## src/rtl/shift_register_universal_n.sv

```systemverilog
// Parametrised universal shift register with word framing.
// Hold / shift right / shift left / parallel load, serial taps at both ends
// so instances cascade, and a framing counter that pulses WORD_VALID each
// time WIDTH consecutive same-direction shifts have assembled a full word.
module shift_register_universal_n #(
  parameter int               WIDTH       = 4,
  parameter logic [WIDTH-1:0] RESET_VALUE = '0
) (
  input  logic                       CLK,
  input  logic                       RST,
  input  logic [1:0]                 MODE,
  input  logic                       SERIAL_IN_R,
  input  logic                       SERIAL_IN_L,
  input  logic [WIDTH-1:0]           PAR_IN,
  output logic [WIDTH-1:0]           OUT,
  output logic                       SERIAL_OUT_R,
  output logic                       SERIAL_OUT_L,
  output logic                       WORD_VALID,
  output logic [$clog2(WIDTH)-1:0]   BIT_COUNT
);

  localparam int CNT_W = $clog2(WIDTH);
  localparam logic [CNT_W-1:0] LAST_BIT = CNT_W'(WIDTH - 1);

  // Direction of the most recent shift; a change of direction mid-word
  // discards the partial word.
  localparam logic DIR_R = 1'b0;
  localparam logic DIR_L = 1'b1;

  typedef enum logic [1:0] {
    MODE_HOLD  = 2'b00,
    MODE_RIGHT = 2'b01,
    MODE_LEFT  = 2'b10,
    MODE_LOAD  = 2'b11
  } mode_e;

  if (WIDTH < 2 || WIDTH > 64) begin : g_width_check
    $error("shift_register_universal_n: WIDTH must be in 2..64");
  end

  mode_e            mode;
  logic [WIDTH-1:0] q, q_next;
  logic [CNT_W-1:0] cnt, cnt_next;
  logic             last_dir, dir_next;
  logic             word_valid, valid_next;

  assign mode = mode_e'(MODE);

  // Next register contents for the selected mode.
  always_comb begin
    q_next = q;
    case (mode)
      MODE_HOLD:  q_next = q;
      MODE_RIGHT: q_next = {SERIAL_IN_R, q[WIDTH-1:1]};
      MODE_LEFT:  q_next = {q[WIDTH-2:0], SERIAL_IN_L};
      MODE_LOAD:  q_next = PAR_IN;
      default:    q_next = q;
    endcase
  end

  // Framing counter: restart on direction change, wrap and pulse on a full word.
  always_comb begin
    cnt_next   = cnt;
    dir_next   = last_dir;
    valid_next = 1'b0;
    case (mode)
      MODE_RIGHT, MODE_LEFT: begin
        dir_next = (mode == MODE_LEFT) ? DIR_L : DIR_R;
        if (cnt != '0 && dir_next != last_dir) begin
          cnt_next = CNT_W'(1);
        end else if (cnt == LAST_BIT) begin
          cnt_next   = '0;
          valid_next = 1'b1;
        end else begin
          cnt_next = cnt + CNT_W'(1);
        end
      end
      MODE_LOAD: cnt_next = '0;
      default:   cnt_next = cnt;
    endcase
  end

  // State update; reset overrides every mode.
  always_ff @(posedge CLK) begin
    if (RST) begin
      q          <= RESET_VALUE;
      cnt        <= '0;
      last_dir   <= DIR_R;
      word_valid <= 1'b0;
    end else begin
      q          <= q_next;
      cnt        <= cnt_next;
      last_dir   <= dir_next;
      word_valid <= valid_next;
    end
  end

  assign OUT          = q;
  assign SERIAL_OUT_R = q[0];
  assign SERIAL_OUT_L = q[WIDTH-1];
  assign WORD_VALID   = word_valid;
  assign BIT_COUNT    = cnt;

endmodule

```

## config.mk

```make
export PLATFORM = asap7
export DESIGN_NAME = shift_register_universal_n
export DESIGN_NICKNAME = d
export VERILOG_FILES = /design/src/rtl/shift_register_universal_n.sv
export SDC_FILE = /design/constraint.sdc
export NUM_CORES = 1
export LEC_CHECK = 0
export BUFFER_PORTS_ARGS = -buffer_cell BUFx2_ASAP7_75t_R
export CAP_MARGIN = 15
export CORE_UTILIZATION = 36
export CORNER = WC
export DETAILED_ROUTE_END_ITERATION = 8
export MAX_ROUTING_LAYER = M5
export PLACE_DENSITY = 0.7
export SLEW_MARGIN = 20
export SYNTH_ARGS = -nofsm -noshare
export SYNTH_HDL_FRONTEND = slang
export SYNTH_SLANG_ARGS = --single-unit
```

## constraint.sdc

```tcl
# times in ps, capacitances in fF
create_clock -name CLK -period 300 [get_ports CLK]
set_input_delay 45 -clock CLK [delete_from_list [all_inputs] [get_ports CLK]]
set_output_delay 45 -clock CLK [all_outputs]
set_load 5 [all_outputs]
```

# ---- Word-level counts from Yosys, hierarchy flattened
# Index checks and enable logic that the tools add are counted.
dict set report word_totals {
  out_inout_bits 9
  ff_bits 8
  inputBits 10
}
dict set report op_classes {
  n_bitwise 1
  muxes 6
  n_reduce_logical 6
  n_addsub 1
  n_eq_ne 5
}
# op count
set op_table {}
lappend op_table {{one-hot mux 4 bit (3 select lines)} 1}
lappend op_table {{== test 2 bit, second input constant} 3}
lappend op_table {{2-to-1 mux 2 bit} 2}
lappend op_table {{one-hot mux 2 bit (2 select lines)} 1}
lappend op_table {{nonzero test 2 bit} 2}
lappend op_table {{OR reduction 3 bit} 1}
lappend op_table {{adder 2 x 1 -> 2 bit, second input constant} 1}
lappend op_table {{== test 2 x 1 -> 1 bit, second input constant} 1}
lappend op_table {{zero test 2 bit} 1}
lappend op_table {{2-to-1 mux 1 bit} 2}
lappend op_table {{OR reduction 2 bit} 1}
lappend op_table {{logical AND 1 bit} 1}
lappend op_table {{!= test 1 bit} 1}
lappend op_table {{NOT 1 bit} 1}

# ---- Depth between registers and ports, before layout
# Gate-level depths: netlist of run 1.
dict set report depth {
  depth_word 6
  ltp_mapped 6
  ltp_nobuf 4
}

# ---- Worst setup path before layout of run 1
# Ideal clock, no wire load.
dict set report synth_path {
  path_kind {flip-flop to flip-flop}
  from {register cnt[0], in the netlist BIT_COUNT[0]}
  to {register cnt[1], in the netlist BIT_COUNT[1]}
  arrival_time_ps 243.6
  synth_period_minus_slack_ps 273.0
  stages_incl_launch_ff 4
  required_ps 270.6
  n_path_buf 0
  setup_slack_ps 27.0
  setup_ps 29.4
  path_cell_list {DFFHQNx1 > INVx1 > AND3x1 > AO221x2}
}
dict set report synth_via {
  elab_chain_len 4
}
# item line
set synth_rtl {}
lappend synth_rtl {{from (decl)} 43} ;# logic [CNT_W-1:0] cnt, cnt_next;
lappend synth_rtl {{from (signal assigned)} 92} ;# cnt <= cnt_next;
lappend synth_rtl {{adder 2 x 1 -> 2 bit, or another cell as far along} 75} ;# cnt_next = cnt + CNT_W'(1);
lappend synth_rtl {{2-to-1 mux 2 bit or logical AND 1 bit (tied branches)} {71, 69}}
lappend synth_rtl {{2-to-1 mux 2 bit *} 69} ;# if (cnt != '0 && dir_next != last_dir) begin
lappend synth_rtl {{one-hot mux 2 bit (2 select lines) *} 66} ;# case (mode)
# Mark *: on every way between the ends. The rest lies on a longest branch, timed or not.
# A chain may end at the register's enable or synchronous reset.

# ---- Final worst setup path of run 1
dict set report layout_path {
  from {register cnt[0], in the netlist BIT_COUNT[0]}
  to {output BIT_COUNT[0]}
}
# item line
set layout_rtl {}
lappend layout_rtl {{to (decl)} 19} ;# output logic [$clog2(WIDTH)-1:0] BIT_COUNT
# No word-level cell between the ends.

==> impl_results.md, run 1 <==
* Status: complete, no violations
* First-pass GRT wire length at between 150 and 200 um
* IO Count at 19
* Share of the synthesized area in the top cell type at around a third
* Clock Root Buffer: BUFx2
* Clock sinks at 8
* Worst reg2reg path depth at 4
* Clk slew on worst S/H paths at between 20 and 25 ps
* Kind of critical path: flop to output port
* H-tree depth at 1
* Worst hold stages at 3
* Die area at roughly 42 sq um
* Slew headroom at 70.0%
* Synth area leader: DFFHQNx1
* Share of layout cells above drive strength 1 at between 50 and 60%
* Setup crit start kind: flop
* DRC at 0
* Vias at between 500 and 600
* Minimum clock period at approximately 280 ps
* N_diodes at 0
* Filler cell count at approximately 120
* FP Rows at 16
* Die Width at about 6.5 um
* CP Capture Type: output port
* Post-Place Cell Area at around 8.9 sq um
* Sequential element share of the synthesized area at between 30% and 40%
* Post-cts resize count at 0
* Core area at about 19 sq um
* # port buffers at 18
* FFs w/ async S/R, synth at 0%
* Worst-Skew Late Latency at between 50 and 60 ps
* Max FO, Critical Path at 4
* Period utilization at between 90% and 100%
* Maximum vdd drop at between 2000 and 2500 uV
* GP Congestion at about 0.50
* Clk buf depth at 2
* Worst slew pin tran at around 96 ps
* Setup Viol. Count Final at 0
* Final nets at 86
* Post-route setup TNS at 0 ps
* Worst endpoint required time at between 200 and 300 ps
* CTS tree: done
* Fin Clk Skew at approximately 0.14 ps
* HP Class: primary input to flop
* Wire per inst at between 1 and 1.5 um
* Fin. Hold Viols at 0
* Overall routing resource usage at 4.76%
* DP Wirelength at approximately 100 um
* Max-capacitance violation count at 0
* Area Overhead vs Synth at 25.2%
* Post-Layout Inst Area at roughly 9.1 sq um
* Largest net degree at the start of global routing at 14
* Critical Path AT at between 200 and 250 ps
* Final Max Slew Viols at 0
* Grt ovf at 0
* Post-Syn Area at slightly above 7 sq um
* #FFs+latches synth at 8
* Antenna viol nets, final at 0
* Netlist cell types at 23
* PD cells at just under 7000 nW/um^2
* RSZ-0062 raised after global routing: no
* Die H at 6.49 um
* Drt pass-1 iters at 2
* Synth Flop Type: DFFHQNx1
* Starting DRT DRC Count at 10
* # Post-CTS Setup Buffers at 0
* Final Worst Setup Slack at about 19 ps
* Ys Warns at 1
* Vias per std cell at about 5
* Number of global-route vias before repair at ~520
* Hold-fix buffers, CTS at 0
* M3 wire len at ~53 um
* Syn Nets at 68
* LEAKAGE at slightly below 0.1 uW
* WL M4 at around 9 um
* Highest Clock Rate at 3560 MHz
* Synthesized area per cell at about 0.12 sq um
* Cells after Synth at 58
* Starting Density at approximately 38%
* Placement Setup Slack at roughly 31 ps
* Routed wire length at 117 um
* Top post-synthesis cells by area: DFFHQNx1 (32%), AO221x2 (8.9%), INVx1 (6.0%)
* WL M2 at ~45 um
* Num CTS Buffers at 3
[stage by stage]
step / hold slack, ps / cells / power [uW] / util, %
CTS: 18.2 / 106 / 62.8 / 47.4
global route: 18.6 / 106 / 64.6 / 47.4
global placement: 81.4 / 103 / 47.1 / 46.3
floorplan: 51.7 / 58 / 44.1 / -
detailed placement: 80.1 / 103 / 47.2 / 46.3
finish: 19.3 / 106 / 62.3 / 47.4
[report_power, final]
| part | total [uW] | internal (uW) | leakage, uW | switching, uW |
|---|---|---|---|---|
| registers | 28.5 | 26.8 | 0.0222 | 1.69 |
| logic | 17.8 | 8.01 | 0.0730 | 9.68 |
| clock network | 16.0 | 7.94 | 0.00283 | 8.07 |
| total | 62.3 | 42.8 | 0.0980 | 19.4 |
[final timing paths]
check	from	endpoint	slack, ps
setup / recovery	BIT_COUNT[0]	BIT_COUNT[0]	19
hold / removal	SERIAL_IN_R	OUT[3]	19
setup reg to reg	last_dir	BIT_COUNT[1]	32
hold reg to reg	BIT_COUNT[0]	BIT_COUNT[0]	111
[cells by family after synthesis]
group / share of synthesized area [%]
AND/OR/NAND/NOR: 19.9
flip-flops: 32.2
buffers and inverters: 17.1
adder cells (fa/ha/maj): 1.81
AO/OA/AOI/OAI: 29.0
[sequential cells by signal, summed over array words and instances (netlist names)]
name / cells
WORD_VALID: 1
OUT: 4
last_dir: 1
BIT_COUNT: 2
[routing by layer]
metal	track usage, %	share of wire, %	vias up
M2	7.01	38	269
M4	2.10	7.7	14
M5	2.25	6.8	0
M3	6.74	45	27
M1	-	-	224
M7	-	0	-
M6	-	0	0
[layout by cell type, fill, tap and decap left out]
cell      count
AO21x1        3
AOI21x1       3
AND3x1        2
DFFHQNx1      8
NOR2x2        1
AND4x1        1
INVx2         1
AO22x2        1
AOI22x1       1
BUFx2        21
INVx5         1
INVx1        10
AO221x2       4
OA21x2        2
AND2x4        1
OA211x2       3
NOR2x1        4
AND2x2        3
MAJx2         1
NAND2x1       3
[final cells by class]
cell class / instances / area [sq um] / area share, %
well taps: 32 / 0.933 / 10.3
clock buffers: 3 / 0.219 / 2.41
multi-input cells: 33 / 3.67 / 40.5
inverters: 12 / 0.598 / 6.59
repair buffers: 18 / 1.31 / 14.5
flip-flops and latches: 8 / 2.33 / 25.7
[cells in the mapped netlist, types with 2 or more instances]
cell type,count
AND2x2,3
AND3x1,2
AO21x1,3
AO221x2,4
AOI21x1,3
BUFx2,2
DFFHQNx1,8
INVx1,10
NAND2x1,3
NOR2x1,4
OA211x2,3
OA21x2,2
[worst max-delay path, stage by stage (launching register included)]
cell and delay, ps:
DFFHQNx1 98, INVx1 33, BUFx2 49
No activity file was read; power rests on OpenSTA's default activity.
==> inputs of run 2 (changes only) <==
--- a/config.mk
+++ b/config.mk
@@ -11,7 +11,7 @@
 export CORNER = WC
 export DETAILED_ROUTE_END_ITERATION = 8
 export MAX_ROUTING_LAYER = M5
-export PLACE_DENSITY = 0.7
+export PLACE_DENSITY = 0.64
 export SLEW_MARGIN = 20
 export SYNTH_ARGS = -nofsm -noshare
 export SYNTH_HDL_FRONTEND = slang
==> constraint.sdc (replaced) <==
# times in ps, capacitances in fF
create_clock -name CLK -period 290 [get_ports CLK]
set_input_delay 43.5 -clock CLK [delete_from_list [all_inputs] [get_ports CLK]]
set_output_delay 43.5 -clock CLK [all_outputs]
set_load 5 [all_outputs]
==> impl_results.md, run 2 (synthesis results as in run 1) <==
* CTS tree: done
* Wire per inst at 1.08 um (-1.7%)
* CP max stage delay at 97 ps (about the same)
* Clock Root Buffer: BUFx2
* Hold_ws at 16.9 ps (-2.46 ps)
* Minimum clock period at roughly 280 ps
* PD cells at 7120 nW/um^2 (+3.5%)
* DRC at 0 (unchanged)
* Slew headroom at 69.0% (-1.1 points)
* Worst r2r src: last_dir
* Max FO, Critical Path at 4 (unchanged)
* Maximum vdd drop at 1830 uV (-20%)
* Kind of critical path: flop to output port
* Worst hold stages at 3 (unchanged)
* Period utilization at 96.8%
* Largest net degree at the start of global routing at 14 (unchanged)
* Final Max Slew Viols at 0 (unchanged)
* GP Congestion at 0.490 (-0.97%)
* Highest Clock Rate at around 3600 MHz
* Commonest non-fill, non-tap cell in the layout: BUFx2
* Drt pass-1 iters at 4 (+2)
* Max reg flops at 4 (unchanged)
* Post-route setup TNS at 0 ps (unchanged)
* Antenna viol nets, final at 0 (unchanged)
* DP Wirelength at 95.8 um (-4.7%)
* Area Overhead vs Synth at 25.2% (unchanged)
* Number of global-route vias before repair at 511 (-1.9%)
* Vias per std cell at 4.87 (-3.4%)
* Worst slew pin tran at 99.4 ps (+3.41 ps)
* Core area at 19.1 sq um (unchanged)
* Critical Path AT at 237 ps (about the same)
* Worst reg2reg path depth at 4 (unchanged)
* Clk slew on worst S/H paths at 24 ps (about the same)
* Die H at 6.49 um (unchanged)
* IO Count at 19 (unchanged)
* Clock sinks at 8 (unchanged)
* Final nets at 86 (unchanged)
* Num CTS Buffers at 3 (unchanged)
* Routed wire length at 115 um (-1.7%)
* Overall routing resource usage at 5.03% (+0.27 points)
* Vias at 516 (-3.4%)
* Placement Setup Slack at 18.6 ps (-12.1 ps)
* Share of layout cells above drive strength 1 at 52.7% (unchanged)
* N_diodes at 0 (unchanged)
* Fin Clk Skew at 0.0647 ps (-0.0761 ps)
* Final Worst Setup Slack at 9.32 ps (-9.57 ps)
* Hold wc startpoint: SERIAL_IN_R
* R2r setup slk at 22 ps (-10 ps)
* Max-capacitance violation count at 0 (unchanged)
* Grt ovf at 0 (unchanged)
* FP Rows at 16 (unchanged)
* Die Width at 6.49 um (unchanged)
* Critical R2R Capture: BIT_COUNT[1]
* # Post-CTS Setup Buffers at 0 (unchanged)
* Commonest non-fill, non-tap cells in the layout: BUFx2 (21), INVx1 (10), DFFHQNx1 (8)
* RSZ-0062 raised after global routing: no
* # port buffers at 18 (unchanged)
* Setup crit start kind: flop
* CP Capture Type: output port
* Starting Density at 37.9% (unchanged)
* HP Class: primary input to flop
* H-tree depth at 1 (unchanged)
* Starting DRT DRC Count at 11 (+1)
* Setup Viol. Count Final at 0 (unchanged)
* CP max-delay cell: DFFHQNx1
* WHS Endpoint: OUT[3]
* Hold-fix buffers, CTS at 0 (unchanged)
* Post-cts resize count at 0 (unchanged)
* First-pass GRT wire length at 200 um (+4.2%)
* Ordered cell list for the critical path: INVx1 -> BUFx2
* Clk buf depth at 2 (unchanged)
* Status: complete, no violations
* LEAKAGE at 0.0980 uW (unchanged)
* Fin. Hold Viols at 0 (unchanged)
* Filler cell count at 112 (-3.4%)
* Worst endpoint required time at 247 ps (-9 ps)
* Worst-Skew Late Latency at 55 ps (about the same)
* Die area at 42.1 sq um (unchanged)
run 2: cell counts in the layout (fill, tap and decap cells not counted):
No cell type changed its count.
run 2: stage by stage:
step / util (%) / total power (uW) / cell area, sq um / cells
finish: 47.4 / 64.5 / 9.07 / 106
detailed placement: 46.3 / 48.8 / 8.85 / 103
global placement: 46.3 / 48.7 / 8.85 / 103
floorplan: - / 45.7 / 7.25 / 58
CTS: 47.4 / 64.9 / 9.07 / 106
global route: 47.4 / 66.8 / 9.07 / 106
run 2: how the worst max path moves through the flow:
stage                       startpoint            to  cells past startpoint
after floorplan           BIT_COUNT[0]  BIT_COUNT[1]                      3
after global placement         MODE[0]  BIT_COUNT[1]                      4
after detailed placement      last_dir  BIT_COUNT[1]                      4
after CTS                 BIT_COUNT[0]  BIT_COUNT[0]                      2
after global routing      BIT_COUNT[0]  BIT_COUNT[0]                      2
final                     BIT_COUNT[0]  BIT_COUNT[0]                      2
run 2: per-layer routing:
metal / share of wire, % / track usage (%) / up-vias / routed length, um
M1: - / - / 224 / -
M2: 44 / 8.27 / 252 / 51
M3: 41 / 5.82 / 28 / 47
M4: 7.0 / 2.50 / 12 / 8
M5: 7.0 / 2.87 / 0 / 8
M6: 0 / - / 0 / 0
M7: 0 / - / - / 0
run 2: cell type report:
cell class	count	area [sq um]	share of cell area (%)
inverters	12	0.598	6.59
repair buffers	18	1.31	14.5
clock buffers	3	0.219	2.41
multi-input cells	33	3.67	40.5
well taps	32	0.933	10.3
flip-flops and latches	8	2.33	25.7
run 2: power breakdown:
part | switching, uW | total [uW] | internal (uW) | leakage, uW
Sequential | 1.71 | 29.5 | 27.8 | 0.0222
Combinational | 9.98 | 18.3 | 8.29 | 0.0730
Clock | 8.48 | 16.7 | 8.22 | 0.00283
run 2: worst max-delay path, delay by kind of cell (launching register included):
kind,cells,cell delay (ps)
buffers and inverters,2,85
flip-flops,1,97
==> inputs of run 3 (changes only) <==
--- a/config.mk
+++ b/config.mk
@@ -5,13 +5,15 @@
 export SDC_FILE = /design/constraint.sdc
 export NUM_CORES = 1
 export LEC_CHECK = 0
-export BUFFER_PORTS_ARGS = -buffer_cell BUFx2_ASAP7_75t_R
 export CAP_MARGIN = 15
 export CORE_UTILIZATION = 36
 export CORNER = WC
+export CTS_CLUSTER_SIZE = 20
 export DETAILED_ROUTE_END_ITERATION = 8
+export DONT_BUFFER_PORTS = 1
+export GPL_TIMING_DRIVEN = 0
 export MAX_ROUTING_LAYER = M5
-export PLACE_DENSITY = 0.64
+export PLACE_DENSITY = 0.56
 export SLEW_MARGIN = 20
 export SYNTH_ARGS = -nofsm -noshare
 export SYNTH_HDL_FRONTEND = slang
==> impl_results.md, run 3 (synthesis results as in run 1) <==
* Wire per inst at 1.25 um (+15%)
* Worst-Skew Late Latency at 55 ps (about the same)
* LEAKAGE at 0.0949 uW (-3.1%)
* HP Class: primary input to flop
* Placement Setup Slack at 5.94 ps (-12.7 ps)
* Total power at 63.4 uW (-1.7%)
* Final nets at 76 (-12%)
* Number of global-route vias before repair at 474 (-7.2%)
* Clock sinks at 8 (unchanged)
* Die area at 42.1 sq um (unchanged)
* Drt pass-1 iters at 3 (-1)
* Largest net degree at the start of global routing at 11 (-3)
* Vias at 495 (-4.1%)
* Starting Density at 37.9% (unchanged)
* Commonest non-fill, non-tap cells in the layout: DFFHQNx1 (8), INVx1 (7), BUFx2 (7)
* Non-Filler Instances at 96 (-9.4%)
* DRC at 0 (unchanged)
* Die Width at 6.49 um (unchanged)
* Fin Clk Skew at 3.59 ps (+3.52 ps)
* Ordered cell list for the critical path: INVx2 -> BUFx4f
* Fin. Hold Viols at 0 (unchanged)
* Starting DRT DRC Count at 12 (+1)
* Area Overhead vs Synth at 20.1%
* Commonest non-fill, non-tap cell in the layout: DFFHQNx1
* Final Worst Setup Slack at 10.5 ps (+1.20 ps)
* DP Wirelength at 96.1 um (+0.31%)
* Setup Viol. Count Final at 0 (unchanged)
* Slew headroom at 70.4% (+1.5 points)
* Status: complete, no violations
* Highest Clock Rate at 3580 MHz (+0.43%)
* Clock Root Buffer: BUFx2
* First-pass GRT wire length at 192 um (-4.0%)
* H-tree depth at 1 (unchanged)
* GP Congestion at 0.507 (+3.4%)
* Kind of critical path: flop to output port
* CP max stage delay at 96 ps (-2 ps)
* Final Max Slew Viols at 0 (unchanged)
* Clk slew on worst S/H paths at 24 ps (about the same)
* Worst endpoint required time at 247 ps (about the same)
* Die H at 6.49 um (unchanged)
* Grt ovf at 0 (unchanged)
* FP Rows at 16 (unchanged)
* Overall routing resource usage at 5.03% (about the same)
* Max reg flops at 4 (unchanged)
* Minimum clock period at 279 ps (-1.20 ps)
* Core area at 19.1 sq um (unchanged)
* Setup crit start kind: flop
* Post-route setup TNS at 0 ps (unchanged)
* N_diodes at 0 (unchanged)
* PD cells at 7280 nW/um^2 (+2.4%)
* # port buffers at 0 (-18)
* Max-capacitance violation count at 0 (unchanged)
* Critical Path AT at 236 ps (about the same)
* IO Count at 19 (unchanged)
* Vias per std cell at 5.16 (+5.9%)
* RSZ-0062 raised after global routing: no
* Worst slew pin tran at 94.6 ps (-4.75 ps)
* CTS tree: done
* Share of layout cells above drive strength 1 at 50.0% (-2.7 points)
* Max FO, Critical Path at 3 (-1)
* Routed wire length at 120 um (+4.3%)
* Clk buf depth at 2 (unchanged)
* Dpl cells at 90 (-13%)
* Maximum vdd drop at 2080 uV (+14%)
* Num CTS Buffers at 3 (unchanged)
* CP Capture Type: output port
* Period utilization at 96.4% (-0.41 points)
* Antenna viol nets, final at 0 (unchanged)
* Fin util at 45.5% (-1.9 points)
* CP max-delay cell: DFFHQNx1
[run 3: timing repair]
| action | 4_1_cts | 5_1_grt |
|---|---|---|
| hold endpoints to repair | 1 | 1 |
| setup buffers | 0 | 1 |
| resized for setup | 3 | 2 |
| setup endpoints to repair | 2 | 3 |
| hold buffers | 1 | 1 |
[run 3: layer usage]
metal  global-route usage, %  routed length [um]  vias up
M4                      2.80                  12       12
M5                      2.66                   9        0
M3                      6.36                  53       29
M7                         -                   0        -
M1                         -                   -      204
M6                         -                   0        0
M2                      7.55                  45      250
[run 3: power by group]
part	switching [uW]	internal [uW]	total, uW
registers	1.85	27.8	29.6
logic	9.23	8.02	17.3
clock network	8.23	8.21	16.4
[run 3: final cells by class]
cell class / count / area (sq um)
Buffer: 5 / 0.685
Clock buffer: 3 / 0.219
Fill cell: 102 / 10.4
Inverter: 12 / 0.642
Multi-Input combinational cell: 33 / 3.67
Sequential cell: 8 / 2.33
Tap cell: 32 / 0.933
Timing Repair Buffer: 3 / 0.219
[run 3: worst paths after layout]
kind | from | end | slack (ps) | depth (start not counted)
max | OUT[0] | OUT[0] | 11 | 2
min | RST | WORD_VALID | 2 | 2
max reg2reg | last_dir | BIT_COUNT[1] | 20 | 4
min reg2reg | BIT_COUNT[1] | WORD_VALID | 114 | 2
[run 3: worst max-delay path: cells and delay by family (launching register included)]
family | cells | cell delay [ps]
buffers and inverters | 2 | 85
DFF | 1 | 96
[run 3: through the flow]
| step | instance area [sq um] | hold WS (ps) |
|---|---|---|
| global placement | 8.18 | 51.9 |
| floorplan | 7.25 | 50.2 |
| CTS | 8.51 | 1.09 |
| detailed placement | 8.18 | 51.7 |
| global route | 8.70 | 1.13 |
| finish | 8.70 | 2.03 |
